### src/rtl/gpio_bus_arbiter.sv
// gpio_bus_arbiter: round-robin arbiter that shares one GPIO/UART peripheral port between two bus masters.
// One transaction at a time, with address-window decode, fixed-latency read capture and per-master ack/err.
`default_nettype none

module gpio_bus_arbiter #(
    parameter logic [31:0] BASE_ADDR = 32'h0000_1000,
    parameter int unsigned PER_LAT   = 1
) (
    input  logic        clk,
    input  logic        rst_n,
    input  logic        m0_req,
    input  logic        m0_we,
    input  logic [31:0] m0_addr,
    input  logic [31:0] m0_wdata,
    output logic        m0_gnt,
    output logic        m0_ack,
    input  logic        m1_req,
    input  logic        m1_we,
    input  logic [31:0] m1_addr,
    input  logic [31:0] m1_wdata,
    output logic        m1_gnt,
    output logic        m1_ack,
    output logic [31:0] rdata,
    output logic        err,
    output logic        p_en,
    output logic        p_store,
    output logic        p_load,
    output logic [31:0] p_addr,
    output logic [31:0] p_wdata,
    input  logic [31:0] p_rdata
);

    typedef enum logic [1:0] {
        S_IDLE  = 2'd0,
        S_ISSUE = 2'd1,
        S_WAIT  = 2'd2,
        S_RESP  = 2'd3
    } state_t;

    localparam logic [2:0] LAT = 3'(PER_LAT);

    state_t      state_q;
    logic        owner_q;
    logic        last_q;
    logic        we_q;
    logic        bad_q;
    logic [2:0]  cnt_q;
    logic        m0_gnt_q, m1_gnt_q, m0_ack_q, m1_ack_q, err_q;
    logic        p_en_q, p_store_q, p_load_q;
    logic [31:0] p_addr_q, p_wdata_q, rdata_q;

    logic        owner_d;
    logic        we_d;
    logic [31:0] addr_d;
    logic [31:0] wdata_d;
    logic        in_win_d;

    // On a tie the master that did not finish the previous transaction wins.
    always_comb begin
        owner_d = m1_req;
        if (m0_req && m1_req) begin
            owner_d = ~last_q;
        end
        we_d     = owner_d ? m1_we    : m0_we;
        addr_d   = owner_d ? m1_addr  : m0_addr;
        wdata_d  = owner_d ? m1_wdata : m0_wdata;
        in_win_d = (addr_d[31:4] == BASE_ADDR[31:4]);
    end

    always_ff @(posedge clk or negedge rst_n) begin
        if (!rst_n) begin
            state_q   <= S_IDLE;
            owner_q   <= 1'b0;
            last_q    <= 1'b1;
            we_q      <= 1'b0;
            bad_q     <= 1'b0;
            cnt_q     <= 3'd0;
            m0_gnt_q  <= 1'b0;
            m1_gnt_q  <= 1'b0;
            m0_ack_q  <= 1'b0;
            m1_ack_q  <= 1'b0;
            err_q     <= 1'b0;
            p_en_q    <= 1'b0;
            p_store_q <= 1'b0;
            p_load_q  <= 1'b0;
            p_addr_q  <= 32'd0;
            p_wdata_q <= 32'd0;
            rdata_q   <= 32'd0;
        end else begin
            m0_gnt_q  <= 1'b0;
            m1_gnt_q  <= 1'b0;
            m0_ack_q  <= 1'b0;
            m1_ack_q  <= 1'b0;
            err_q     <= 1'b0;
            p_en_q    <= 1'b0;
            p_store_q <= 1'b0;
            p_load_q  <= 1'b0;
            p_addr_q  <= 32'd0;
            p_wdata_q <= 32'd0;
            case (state_q)
                S_IDLE: begin
                    if (m0_req || m1_req) begin
                        owner_q  <= owner_d;
                        we_q     <= we_d;
                        bad_q    <= ~in_win_d;
                        m0_gnt_q <= ~owner_d;
                        m1_gnt_q <= owner_d;
                        if (in_win_d) begin
                            p_en_q    <= 1'b1;
                            p_store_q <= we_d;
                            p_load_q  <= ~we_d;
                            p_addr_q  <= addr_d;
                            p_wdata_q <= wdata_d;
                        end
                        state_q <= S_ISSUE;
                    end
                end
                // An out-of-window request passes through here with p_en held low
                // and is acked straight away, two cycles after the request.
                S_ISSUE: begin
                    if (bad_q) begin
                        m0_ack_q <= ~owner_q;
                        m1_ack_q <= owner_q;
                        err_q    <= 1'b1;
                        state_q  <= S_RESP;
                    end else begin
                        cnt_q   <= LAT;
                        state_q <= S_WAIT;
                    end
                end
                S_WAIT: begin
                    if (cnt_q <= 3'd1) begin
                        if (!we_q) begin
                            rdata_q <= p_rdata;
                        end
                        m0_ack_q <= ~owner_q;
                        m1_ack_q <= owner_q;
                        state_q  <= S_RESP;
                    end else begin
                        cnt_q <= cnt_q - 3'd1;
                    end
                end
                S_RESP: begin
                    last_q  <= owner_q;
                    state_q <= S_IDLE;
                end
                default: state_q <= S_IDLE;
            endcase
        end
    end

    assign m0_gnt  = m0_gnt_q;
    assign m1_gnt  = m1_gnt_q;
    assign m0_ack  = m0_ack_q;
    assign m1_ack  = m1_ack_q;
    assign err     = err_q;
    assign p_en    = p_en_q;
    assign p_store = p_store_q;
    assign p_load  = p_load_q;
    assign p_addr  = p_addr_q;
    assign p_wdata = p_wdata_q;
    assign rdata   = rdata_q;

endmodule

`default_nettype wire

### config.mk
export PLATFORM = ihp-sg13g2
export DESIGN_NAME = gpio_bus_arbiter
export DESIGN_NICKNAME = d
export VERILOG_FILES = /design/src/rtl/gpio_bus_arbiter.sv
export SDC_FILE = /design/constraint.sdc
export NUM_CORES = 1
export LEC_CHECK = 0
export ABC_AREA = 1
export BUFFER_PORTS_ARGS = -buffer_cell sg13g2_buf_4
export CAP_MARGIN = 20
export CORE_ASPECT_RATIO = 0.9
export CORE_MARGIN = 24
export CORE_UTILIZATION = 44
export CTS_CLUSTER_DIAMETER = 100
export DETAILED_ROUTE_END_ITERATION = 10
export PLACE_DENSITY = 0.81
export REMOVE_ABC_BUFFERS = 1
export SLEW_MARGIN = 20
export SYNTH_ARGS = -nofsm -noshare
export SYNTH_HDL_FRONTEND = slang
export SYNTH_SLANG_ARGS = --single-unit
export TNS_END_PERCENT = 1
### constraint.sdc
create_clock -name clk -period 1.07 [get_ports clk]
set_input_delay 0.107 -clock clk [delete_from_list [all_inputs] [get_ports clk]]
set_output_delay 0.107 -clock clk [all_outputs]
set_load 0.01 [all_outputs]
## Word-level counts from Yosys, hierarchy flattened

Cells that the tools add are included.
Widths: inputs -> output; s select.

| storage, ports and cells | value |
|---|---|
| bits in registers | 113 |
| bits in latches | 0 |
| bits in writable memories | 0 |
| memory bits (read-only) | 0 |
| input port bits | 166 |
| output and inout bits | 104 |
| memories kept | 0 |

| cells by class | value |
|---|---|
| add/sub/neg operators | 1 |
| multiply operators | 0 |
| divide/modulo/power cells | 0 |
| $lt $le $gt $ge | 1 |
| eq/ne operators | 8 |
| shift-type cells | 0 |
| mux-type cells | 38 |
| bitwise operators | 6 |
| reductions and logical operators | 8 |

Operators by type and width:

| operator | count |
|---|---|
| $mux 32 | 8 |
| $eq 28x9->1 const B | 1 |
| $mux 1 | 22 |
| $ne 2x2->1 const B | 4 |
| $pmux 2 s4 | 1 |
| $mux 3 | 2 |
| $not 1->1 | 6 |
| $pmux 3 s2 | 1 |
| $reduce_and 3->1 | 2 |
| $eq 2x2->1 const B | 2 |
| $mux 2 | 2 |
| $pmux 1 s2 | 2 |
| $reduce_and 2->1 | 2 |
| $le 3x1->1 const B | 1 |
| $sub 3x1->3 const B | 1 |
| $eq 2x1->1 const B | 1 |
| $logic_not 2->1 | 1 |
| $reduce_bool 2->1 | 1 |
| $logic_and 1x1->1 | 1 |
| $logic_or 1x1->1 | 1 |

## Longest topological paths before layout

Gate-level depths: netlist of run 1.

| depth | value |
|---|---|
| word-level depth | 7 |
| mapped depth | 11 |
| gate-level depth less buffers | 9 |

## Worst setup path before layout of run 1

Ideal clock, no wire load.

| path | value |
|---|---|
| path kind | register to register |
| start | register last_q |
| end | register p_wdata_q[7], in the netlist p_wdata[7] |
| data arrival time | 0.754 ns |
| required time | 0.944 ns |
| slack | 0.190 ns |
| cell stages (with the launch flop) | 11 |
| buffers on the path | 2 |
| period minus slack after synthesis | 0.880 ns |
| cells stage by stage | dfrbpq_1 > inv_2 > nand2_1 > nand2_2 > nor2_1 > nand2_1 > nor2_1 > nor2_2 > buf_8 > buf_16 > nor3_2 |

| on the way | value |
|---|---|
| word-level cells in the longest chain between the ends | 7 |
| elaborated cells between the ends (all ways) | 8 |
| classes of those cells | 1 x eq/ne; 6 x mux; 1 x bitwise |

RTL lines:

| what | line | source |
|---|---|---|
| start, declared | 44 | `logic last_q;` |
| start signal, assigned | 144 | `last_q <= owner_q;` |
| $not 1->1 (*) | 62 | `owner_d = ~last_q;` |
| $mux 1 (*) | 61 | `if (m0_req && m1_req) begin` |
| $mux 32 | 65 | `addr_d = owner_d ? m1_addr : m0_addr;` |
| $eq 28x9->1 | 67 | `in_win_d = (addr_d[31:4] == BASE_ADDR[31:4]);` |
| $mux 32 (*) | 108 | `if (in_win_d) begin` |
| $mux 32 (*) | 102 | `if (m0_req \|\| m1_req) begin` |
| $mux 32 (*) | 100 | `case (state_q)` |
| end signal, assigned | 113 | `p_wdata_q <= wdata_d;` |
| end, declared | 50 | `logic [31:0] p_addr_q, p_wdata_q, rdata_q;` |

Every way passes the cells marked *; elsewhere a longest branch is shown, timed or not.
A chain may end at the register's enable or synchronous reset.

## Worst setup path in the final report of run 1

| path | value |
|---|---|
| start | register state_q[0] |
| end | register rdata_q[21], in the netlist rdata[21] |

| on the way | value |
|---|---|
| word-level cells in the longest chain between the ends | 2 |

RTL lines:

| what | line | source |
|---|---|---|
| start, declared | 42 | `state_t state_q;` |
| start signal, assigned | 72 | `state_q <= S_IDLE;` |
| start signal, assigned | 115 | `state_q <= S_ISSUE;` |
| start signal, assigned | 125 | `state_q <= S_RESP;` |
| $eq 2x2->1 | 100 |  |
| $reduce_and 3->1 (no source line) | n/a |  |
| end signal, assigned | 134 | `rdata_q <= p_rdata;` |
| end, declared | 50 |  |

No other way between the ends.

==> results of run 1 <==
-- path summary, 6_finish.rpt --
check	startpoint	end	slack, ps	depth (start not counted)
min in group asynchronous	rst_n	rdata[12]	390	2
min	m1_wdata[11]	p_wdata[11]	20	4
max reg2reg	state_q[0]	rdata[21]	60	7
max in group asynchronous	rst_n	m1_ack	290	4
min reg2reg	owner_q	m0_ack	280	1
max	state_q[0]	rdata[21]	60	7
-- logic make-up (layout without fill, tap and decap cells) --
kind of cell | after synthesis | after routing | share of synthesized area [%]
flip-flops | 85 | 85 | 55.99
multiplexers | 33 | 33 | 8.051
AND/OR/NAND/NOR | 183 | 183 | 21.32
AO/OA/AOI/OAI | 46 | 46 | 5.733
buffers and inverters | 79 | 429 | 8.807
other | 1 | 27 | 0.09758
-- state kept, by name, summed over array words and instances (netlist names), 2 cells and up --
| register | cells |
|---|---|
| state_q | 2 |
| rdata | 32 |
| p_addr | 4 |
| cnt_q | 3 |
| p_wdata | 32 |
-- power groups by stage --
stage	sequential, mW	combinational [mW]	clock, mW
global route	5.81	3.60	2.18
finish	5.75	3.36	2.02
CTS	5.72	3.16	2.02
floorplan	5.81	1.18	0
global placement	5.71	2.91	0
detailed placement	5.76	2.96	0
-- critical path, cell delays in order, from the launching register on --
cell	delay, ps
dfrbpq_1	210
inv_1	70
nand2_2	50
inv_1	60
nand3_1	50
buf_4	120
buf_4	140
mux2_1	190
-- cell usage in the layout, fill, tap and decap left out --
cell	netlist	layout
nand3_1	3	3
nor3_2	10	25
nand2_2	4	6
and2_1	3	3
inv_1	27	38
nor2_1	54	51
a21oi_2	0	2
dfrbpq_2	0	1
a21oi_1	41	39
dfrbpq_1	85	84
nor3_1	27	12
buf_2	8	7
buf_1	32	29
buf_4	4	253
dlygate4sd3_1	0	70
nor2b_1	36	32
inv_2	4	4
mux2_1	33	33
nand2b_1	2	2
nand2_1	38	36
tielo	1	27
nor2b_2	1	5
o21ai_1	3	3
nor2_2	5	8
a21o_1	1	1
buf_8	3	28
a221oi_1	1	1
-- stage by stage --
step,util [%],power (mW),cell area (um^2)
2_1_floorplan,-,6.988,7147
3_3_place_gp,70.40,8.620,11290
3_5_place_dp,70.40,8.720,11290
4_1_cts,80.09,10.89,12840
5_1_grt,81.79,11.59,13110
6_report,81.79,11.14,13110
-- per-layer routing --
layer | track usage, % | up-vias | share of wire (%)
Metal5 | 0 | - | 0.012
Metal4 | 0.3730 | 2 | 1.8
Metal3 | 16.03 | 70 | 42
Metal2 | 27.99 | 1927 | 56
Metal1 | - | 2144 | -
-- cell type report --
cell class | count | area (um^2) | area share [%]
timing repair buffer | 370 | 5358 | 40.87
sequential | 85 | 4166 | 31.77
multi-input combinational | 262 | 2763 | 21.08
clock buffer | 17 | 391.9 | 2.989
tie | 27 | 196.0 | 1.495
inverter | 31 | 176.0 | 1.342
clock inverter | 11 | 59.88 | 0.4567
-- timing repair --
action                                  CTS  global route
endpoints found under the setup margin    1            50
pin swaps                                 0             6
gates resized for setup                   1            42
gates cloned                              0             0
hold buffers                             67             3
hold endpoints to repair                 66             3
==> run metrics, run 1 <==
placed cells 705; Flop pwr share 51.7%; Clock Sinks 85; via count 4,143; DRT Pass-1 Iters 5; Mapped Area 7437 um^2; Clock Skew 8.940 ps; Setup Slack @ Placement -1.465 ps; Layout Area Growth over Synthesis 76.29%; Yosys top cell area share 55.99%; Min Hold Slack 20.94 ps; tap cells 0; final hold viol count 0; Core Footprint 16,030 um^2; critical path class flip-flop to flip-flop; Gate power share 30.2%; leakage power 337.2 nW; Least-Margin Pin Slew 260.7 ps; total track usage 10.75%; die height 171.3 um; RSZ-0062 raised after global routing true; maximum clock insertion buffer count 2; non-filler cells, final 803; DRT iter0 DRCs 223; Congestion Overflow GR 0; Mapped Cells 427; WL per Instance 31.64 um; P_sw 2.628 mW; Metal2 Wirelength 14,230 um; Post-route DRC 0; postcts setup bufs 0; max-fanout violation count 1; drt total wl 25,410 um; DR WL Metal3 10,720 um; PD cells 849.4 nW/um^2; antenna cells 0; final antenna-violating net count 0; Synth Register Bits 85; Max IR drop VDD 0.01418 V; die width 185.0 um; fin crit share 94.25%; Root Driver buf_4; Max-slew headroom 89.60%; Clk Latency, worst-skew pair 340 ps; vias in the first global route 4,419; status finished, violations left; Seq/Total Area, Yosys 55.99%; fin. max-slew vios 0; io pins 270; IO Port Bufs 242; Hold Crit Class input pin to flip-flop; Die ar. 31,710 um^2; Max Cap Violations 0; Ys Warns 1; top-count cell post-synth dfrbpq_1; Reg clk slew, reported paths 40 ps; share of cells above drive strength 1 42.22%; worst path required time 1280 ps; violated checks max-fanout violations; mean post-synth cell area 17.42 um^2; H-tree depth 4; most common library cells after synthesis dfrbpq_1, nor2_1, a21oi_1; Fmax 0.9916 GHz; # setup viols final 0; Yosys cell types 25; top cells by area, synth dfrbpq_1, mux2_1, nor2_1; Total Neg Setup Slack 0 ps; CP Capture Type flip-flop; Pint 8.508 mW; Worst Path Arrival 1220 ps; Clock Power Share 18.1%; antenna violations before repair 0; setup ws final 61.54 ps; Final Critical Period 1008 ps; Synth Flop Type dfrbpq_1; TritonCTS clock tree built; maximum fanout along the worst path 8; Nets 960; DR WL Metal4 454 um; # rows 31; Via density 5.159; first-pass GRT wire length 36,180 um; Sw Ratio 23.60%; routability cong. 0.6306; Setup crit start kind flip-flop; Layout fillers 553; clock buffer count from CTS 17; largest net degree at the start of global routing 17; Final HPWL DP 19,150 um; leading area contributor after synthesis dfrbpq_1; Starting Density 46.40%
Note: power is estimated with default switching activity, not from simulation.
==> inputs of run 2 (changes only) <==
CORE_MARGIN = 25   (was 24)
==> run 2 against run 1 <==
  * The flow finishes with violations (max-fanout violations, negative setup slack)
  * Global-route usage decreased by 0.33 points
  * Die area increased by 2.3%
  * Register-to-register slack got worse by 90 ps
  * Worst hold slack got worse by 6.2 ps
  * First-iteration DRC count decreased by 5.8%
  * Worst setup slack got worse by 89 ps
  * Routed wire length increased by 2.4%
  * Sequential share of layout area increased by 0.11 points
  * Flip-flop and latch count unchanged
  * Count of clock-buffer cells in the layout unchanged
==> run metrics, run 2 (synthesized netlist as in run 1, its figures left out) <==
placed cells 702; Final HPWL DP 19,510 um; WL per Instance 32.35 um; Reg clk slew, reported paths 40 ps; Nets 961; Flop pwr share 51.4%; TritonCTS clock tree built; first-pass GRT wire length 36,080 um; Clock Power Share 18.1%; share of cells above drive strength 1 42.54%; Via density 5.163; Total Neg Setup Slack -27.18 ps; P_sw 2.611 mW; Core Footprint 16,490 um^2; Max-slew headroom 90.51%; Clock Sinks 85; die width 187.0 um; Buf/Inv on CP 5; Final Critical Period 1097 ps; antenna cells 0; fin crit share 102.5%; clock buffer count from CTS 17; Max IR drop VDD 0.008759 V; CP Capture Type flip-flop; leakage power 365.1 nW; Fmax 0.9114 GHz; maximum fanout along the worst path 8; Metal2 Wirelength 14,420 um; Sw Ratio 23.38%; die height 173.3 um; Starting Density 45.10%; Critical Path Most Common Cell buf_8; RSZ-0062 raised after global routing true; vias in the first global route 4,298; io pins 270; Worst Path Arrival 1280 ps; Max Cap Violations 0; violated checks max-fanout violations, negative setup slack; Hold Crit Class input pin to flip-flop; # rows 32; via count 4,151; largest net degree at the start of global routing 17; critical path, cell by cell inv_2 -> nand2_1 -> nand2_2 -> buf_8 -> buf_16 -> buf_8 -> buf_2 -> nor2b_1 -> a21oi_1 -> nor3_1; # setup viols final 1; Clk Latency, worst-skew pair 340 ps; final hold viol count 0; routability cong. 0.6094; Gate power share 30.5%; Post-route DRC 0; DRT iter0 DRCs 210; DR WL Metal3 11,060 um; non-filler cells, final 804; Layout fillers 609; Die ar. 32,420 um^2; total track usage 10.42%; max-fanout violation count 1; delay-heaviest family, CP buffers and inverters; Setup crit start kind flip-flop; Congestion Overflow GR 0; setup ws final -27.18 ps; drt total wl 26,010 um; Root Driver buf_4; Worst path max stage delay 190 ps; DR WL Metal4 542 um; tap cells 0; Slowest-stage cell, CP dfrbpq_2; Least-Margin Pin Slew 238.0 ps; Pint 8.556 mW; Layout Area Growth over Synthesis 75.70%; IO Port Bufs 242; critical path class flip-flop to flip-flop; most common cell after layout, fill and taps aside buf_4; Clock Skew 5.728 ps; H-tree depth 4; fin. max-slew vios 0; PD cells 854.5 nW/um^2; antenna violations before repair 0; status finished, violations left; maximum clock insertion buffer count 2; worst path required time 1260 ps; final antenna-violating net count 0; most frequent cells in the layout buf_4, dfrbpq_1, dlygate4sd3_1; DRT Pass-1 Iters 4
==> run 2: changes by cell type in the layout (fill, tap and decap cells not counted), moves of 4 or more <==
cell    delta
buf_1      -4
buf_2     +10
nor3_1     +8
nor3_2     -8
==> run 2: what timing repair did <==
item / CTS / global route
setup endpoints to repair: 36 / 44
resized for setup: 9 / 44
hold buffers: 60 / 8
setup buffers: 0 / 6
hold endpoints to repair: 60 / 8
pin swaps: 0 / 6
==> run 2: tightest hold or removal path, stage by stage <==
cell	delay, ps
buf_4	60
nor2b_1	70
a21oi_1	40
nor3_1	40
==> run 2: area by class of cell <==
cell class	instances	area, um^2	share of cell area (%)
flip-flops and latches	85	4166	31.88
tie cells	27	196.0	1.500
clock inverters	11	59.88	0.4582
repair buffers	371	5356	40.99
multi-input cells	262	2722	20.83
clock buffers	17	391.9	2.999
inverters	31	176.0	1.347
==> run 2: power groups by stage <==
| stage | Combinational [mW] | Sequential [mW] | Clock [mW] |
|---|---|---|---|
| final | 3.41 | 5.74 | 2.02 |
| after floorplan | 1.18 | 5.81 | 0 |
| after detailed placement | 2.98 | 5.74 | 0 |
| after global routing | 3.64 | 5.79 | 2.17 |
| after global placement | 2.93 | 5.70 | 0 |
| after CTS | 3.17 | 5.70 | 2.01 |
==> run 2: per-layer routing <==
metal	part of all wire, %	global-route usage [%]	vias to the layer above
Metal5	0	0	-
Metal4	2.1	0.3098	0
Metal3	42	15.77	92
Metal2	55	26.64	1920
Metal1	-	-	2139
==> run 2: worst paths after layout <==
path                              startpoint           to  slack (ps)  cells after the start
worst min register to register       owner_q       m0_ack         270                      1
worst max-delay path                  last_q  p_wdata[22]         -30                     10
worst min-delay path            m1_wdata[21]  p_wdata[21]          10                      4
max in group asynchronous              rst_n     rdata[6]         720                      3
min in group asynchronous              rst_n       m0_gnt          70                      2
worst max register to register        last_q  p_wdata[22]         -30                     10
==> run 2: stage by stage <==
step           power (mW)  instance area [um^2]  setup WS, ps  util (%)  hold slack (ps)
6_report            11.17                 13070        -27.18     79.25            14.78
5_1_grt             11.61                 13070        -103.0     79.25          -0.2421
4_1_cts             10.88                 12640        -17.25     76.68            1.019
3_5_place_dp        8.718                 11180        -199.5     67.78            256.1
3_3_place_gp        8.630                 11170         36.17     67.74            258.5
2_1_floorplan       6.988                  7147        -705.3         -            204.0
==> inputs of run 3 (changes only) <==
CORE_UTILIZATION = 40   (was 44)
PLACE_DENSITY = 0.78   (was 0.81)
clock period = 0.9 ns   (was 1.07 ns; I/O delays follow)
==> run 3 against run 2 <==
  * Count of clock-buffer cells in the layout did not move
  * The run still ends with max-fanout violations, negative setup slack unresolved
  * Register-to-register slack lost 60 ps
  * Clock skew is 2.6 ps higher
  * First-iteration DRC count grew 9.5%
  * Sequential power grew 19%
  * Global-route usage is 0.80 points lower
  * Utilization shrank 4.1 points
  * Critical path type unchanged
  * Die area rose by 7.2%
  * Critical path depth did not move
  * Total power increased by 33%
  * Routed wire length down 3.4%
  * Final area is 2.6% higher
  * Highest routed layer unchanged
  * Critical endpoint is now p_wdata[13]
==> run metrics, run 3 (synthesized netlist as in run 1, its figures left out) <==
Via density 4.994; # rows 33; Buf/Inv on CP 3; setup ws final -86.46 ps; Metal2 Wirelength 13,610 um; Congestion Overflow GR 0; Top Layer Used Metal4; routability cong. 0.6280; hold depth 2; first-pass GRT wire length 35,890 um; Total Neg Setup Slack -3069 ps; RSZ-0062 raised after global routing true; via count 4,020; Max IR drop VDD 0.02574 V; die height 179.4 um; Max-slew headroom 90.67%; drt total wl 25,140 um; multi-input logic area 2789 um^2; Layout fillers 716; TritonCTS clock tree built; die width 193.7 um; Nets 962; register area 4168 um^2; share of cells above drive strength 1 44.84%; non-filler cells, final 805; Hold Crit Class input pin to flip-flop; total power 14.88 mW; io pins 270; PD cells 1110 nW/um^2; Worst Path Arrival 1150 ps; DR WL Metal3 11,310 um; placed cells 730; Root Driver buf_8; total track usage 9.616%; status finished, violations left; clock buffer count from CTS 17; antenna cells 0; DRT iter0 DRCs 230; Reg clk slew, reported paths 30 ps; leakage power 429.2 nW; # setup viols final 69; maximum clock insertion buffer count 2; Die ar. 34,750 um^2; CP Capture Type flip-flop; most frequent cells in the layout buf_4, dfrbpq_1, nor2_1, buf_1, dlygate4sd3_1; WL per Instance 31.22 um; DRT Pass-1 Iters 4; Core Footprint 17,840 um^2; violated checks max-fanout violations, negative setup slack; most common cell after layout, fill and taps aside buf_4; IO Port Bufs 242; Least-Margin Pin Slew 233.8 ps; worst path required time 1060 ps; H-tree depth 4; max-fanout violation count 1; maximum fanout along the worst path 8; critical path class flip-flop to flip-flop; Post-route DRC 0; largest net degree at the start of global routing 17; Starting Density 41.68%; Clk Latency, worst-skew pair 290 ps; final hold viol count 0; DR WL Metal4 217 um; fin. max-slew vios 0; Layout Area Growth over Synthesis 80.34%; tap cells 0; Slowest-stage cell, CP dfrbpq_2; Final HPWL DP 19,990 um; vias in the first global route 4,382; final core utilization 75.17%; Clock Sinks 85; Fmax 1.014 GHz; Worst path max stage delay 200 ps; CP Depth 10; Clock Skew 8.337 ps; Max Cap Violations 0; antenna violations before repair 0; Setup crit start kind flip-flop; Min Hold Slack 10.89 ps; fin crit share 109.6%; Final Critical Period 986.5 ps; final antenna-violating net count 0; critical path, cell by cell inv_4 -> nand2_2 -> nand2_2 -> nor2_2 -> nand2_2 -> nor2_2 -> nor2_2 -> buf_8 -> buf_16 -> nor3_2; reg2reg path depth 10; delay-heaviest family, CP simple AND/OR/NAND/NOR gates
run 3: power breakdown:
group	switching (mW)	total, mW	internal (mW)
registers	0.377	6.83	6.45
clock network	1.23	3.92	2.69
logic	1.70	4.13	2.43
total	3.31	14.9	11.6
run 3: timing repair:
| item | CTS | global route |
|---|---|---|
| setup buffers | 3 | 1 |
| endpoints found under the setup margin | 70 | 80 |
| pin swaps | 6 | 4 |
| resized for setup | 33 | 27 |
| endpoints found under the hold margin | 37 | 6 |
| hold buffers | 37 | 6 |
run 3: path summary, 6_finish.rpt:
path                                 start     endpoint  slack [ps]
worst max-delay path                last_q  p_wdata[13]         -90
worst min-delay path            p_rdata[7]     rdata[7]          10
worst max register to register      last_q  p_wdata[13]         -90
worst min register to register     owner_q       m0_ack         260
max in group asynchronous            rst_n     rdata[1]         560
min in group asynchronous            rst_n     cnt_q[1]          30
run 3: stage by stage:
step / setup WS, ps / area (um^2)
after global routing: -164.4 / 13410
after detailed placement: -196.6 / 11500
after global placement: -132.4 / 11500
final: -86.46 / 13410
after CTS: -118.4 / 13170
after floorplan: -875.3 / 7147
run 3: metal layers:
metal,vias to the layer above,GRT usage (%)
Metal2,1824,23.87
Metal4,0,0.1429
Metal1,2152,-
Metal5,-,0
Metal3,44,15.40
run 3: area by class of cell:
class	instances	area share (%)
flip-flops and latches	85	31.07
clock buffers	17	5.587
repair buffers	372	39.26
clock inverters	11	0.4464
inverters	31	1.380
multi-input cells	262	20.79
tie cells	27	1.461
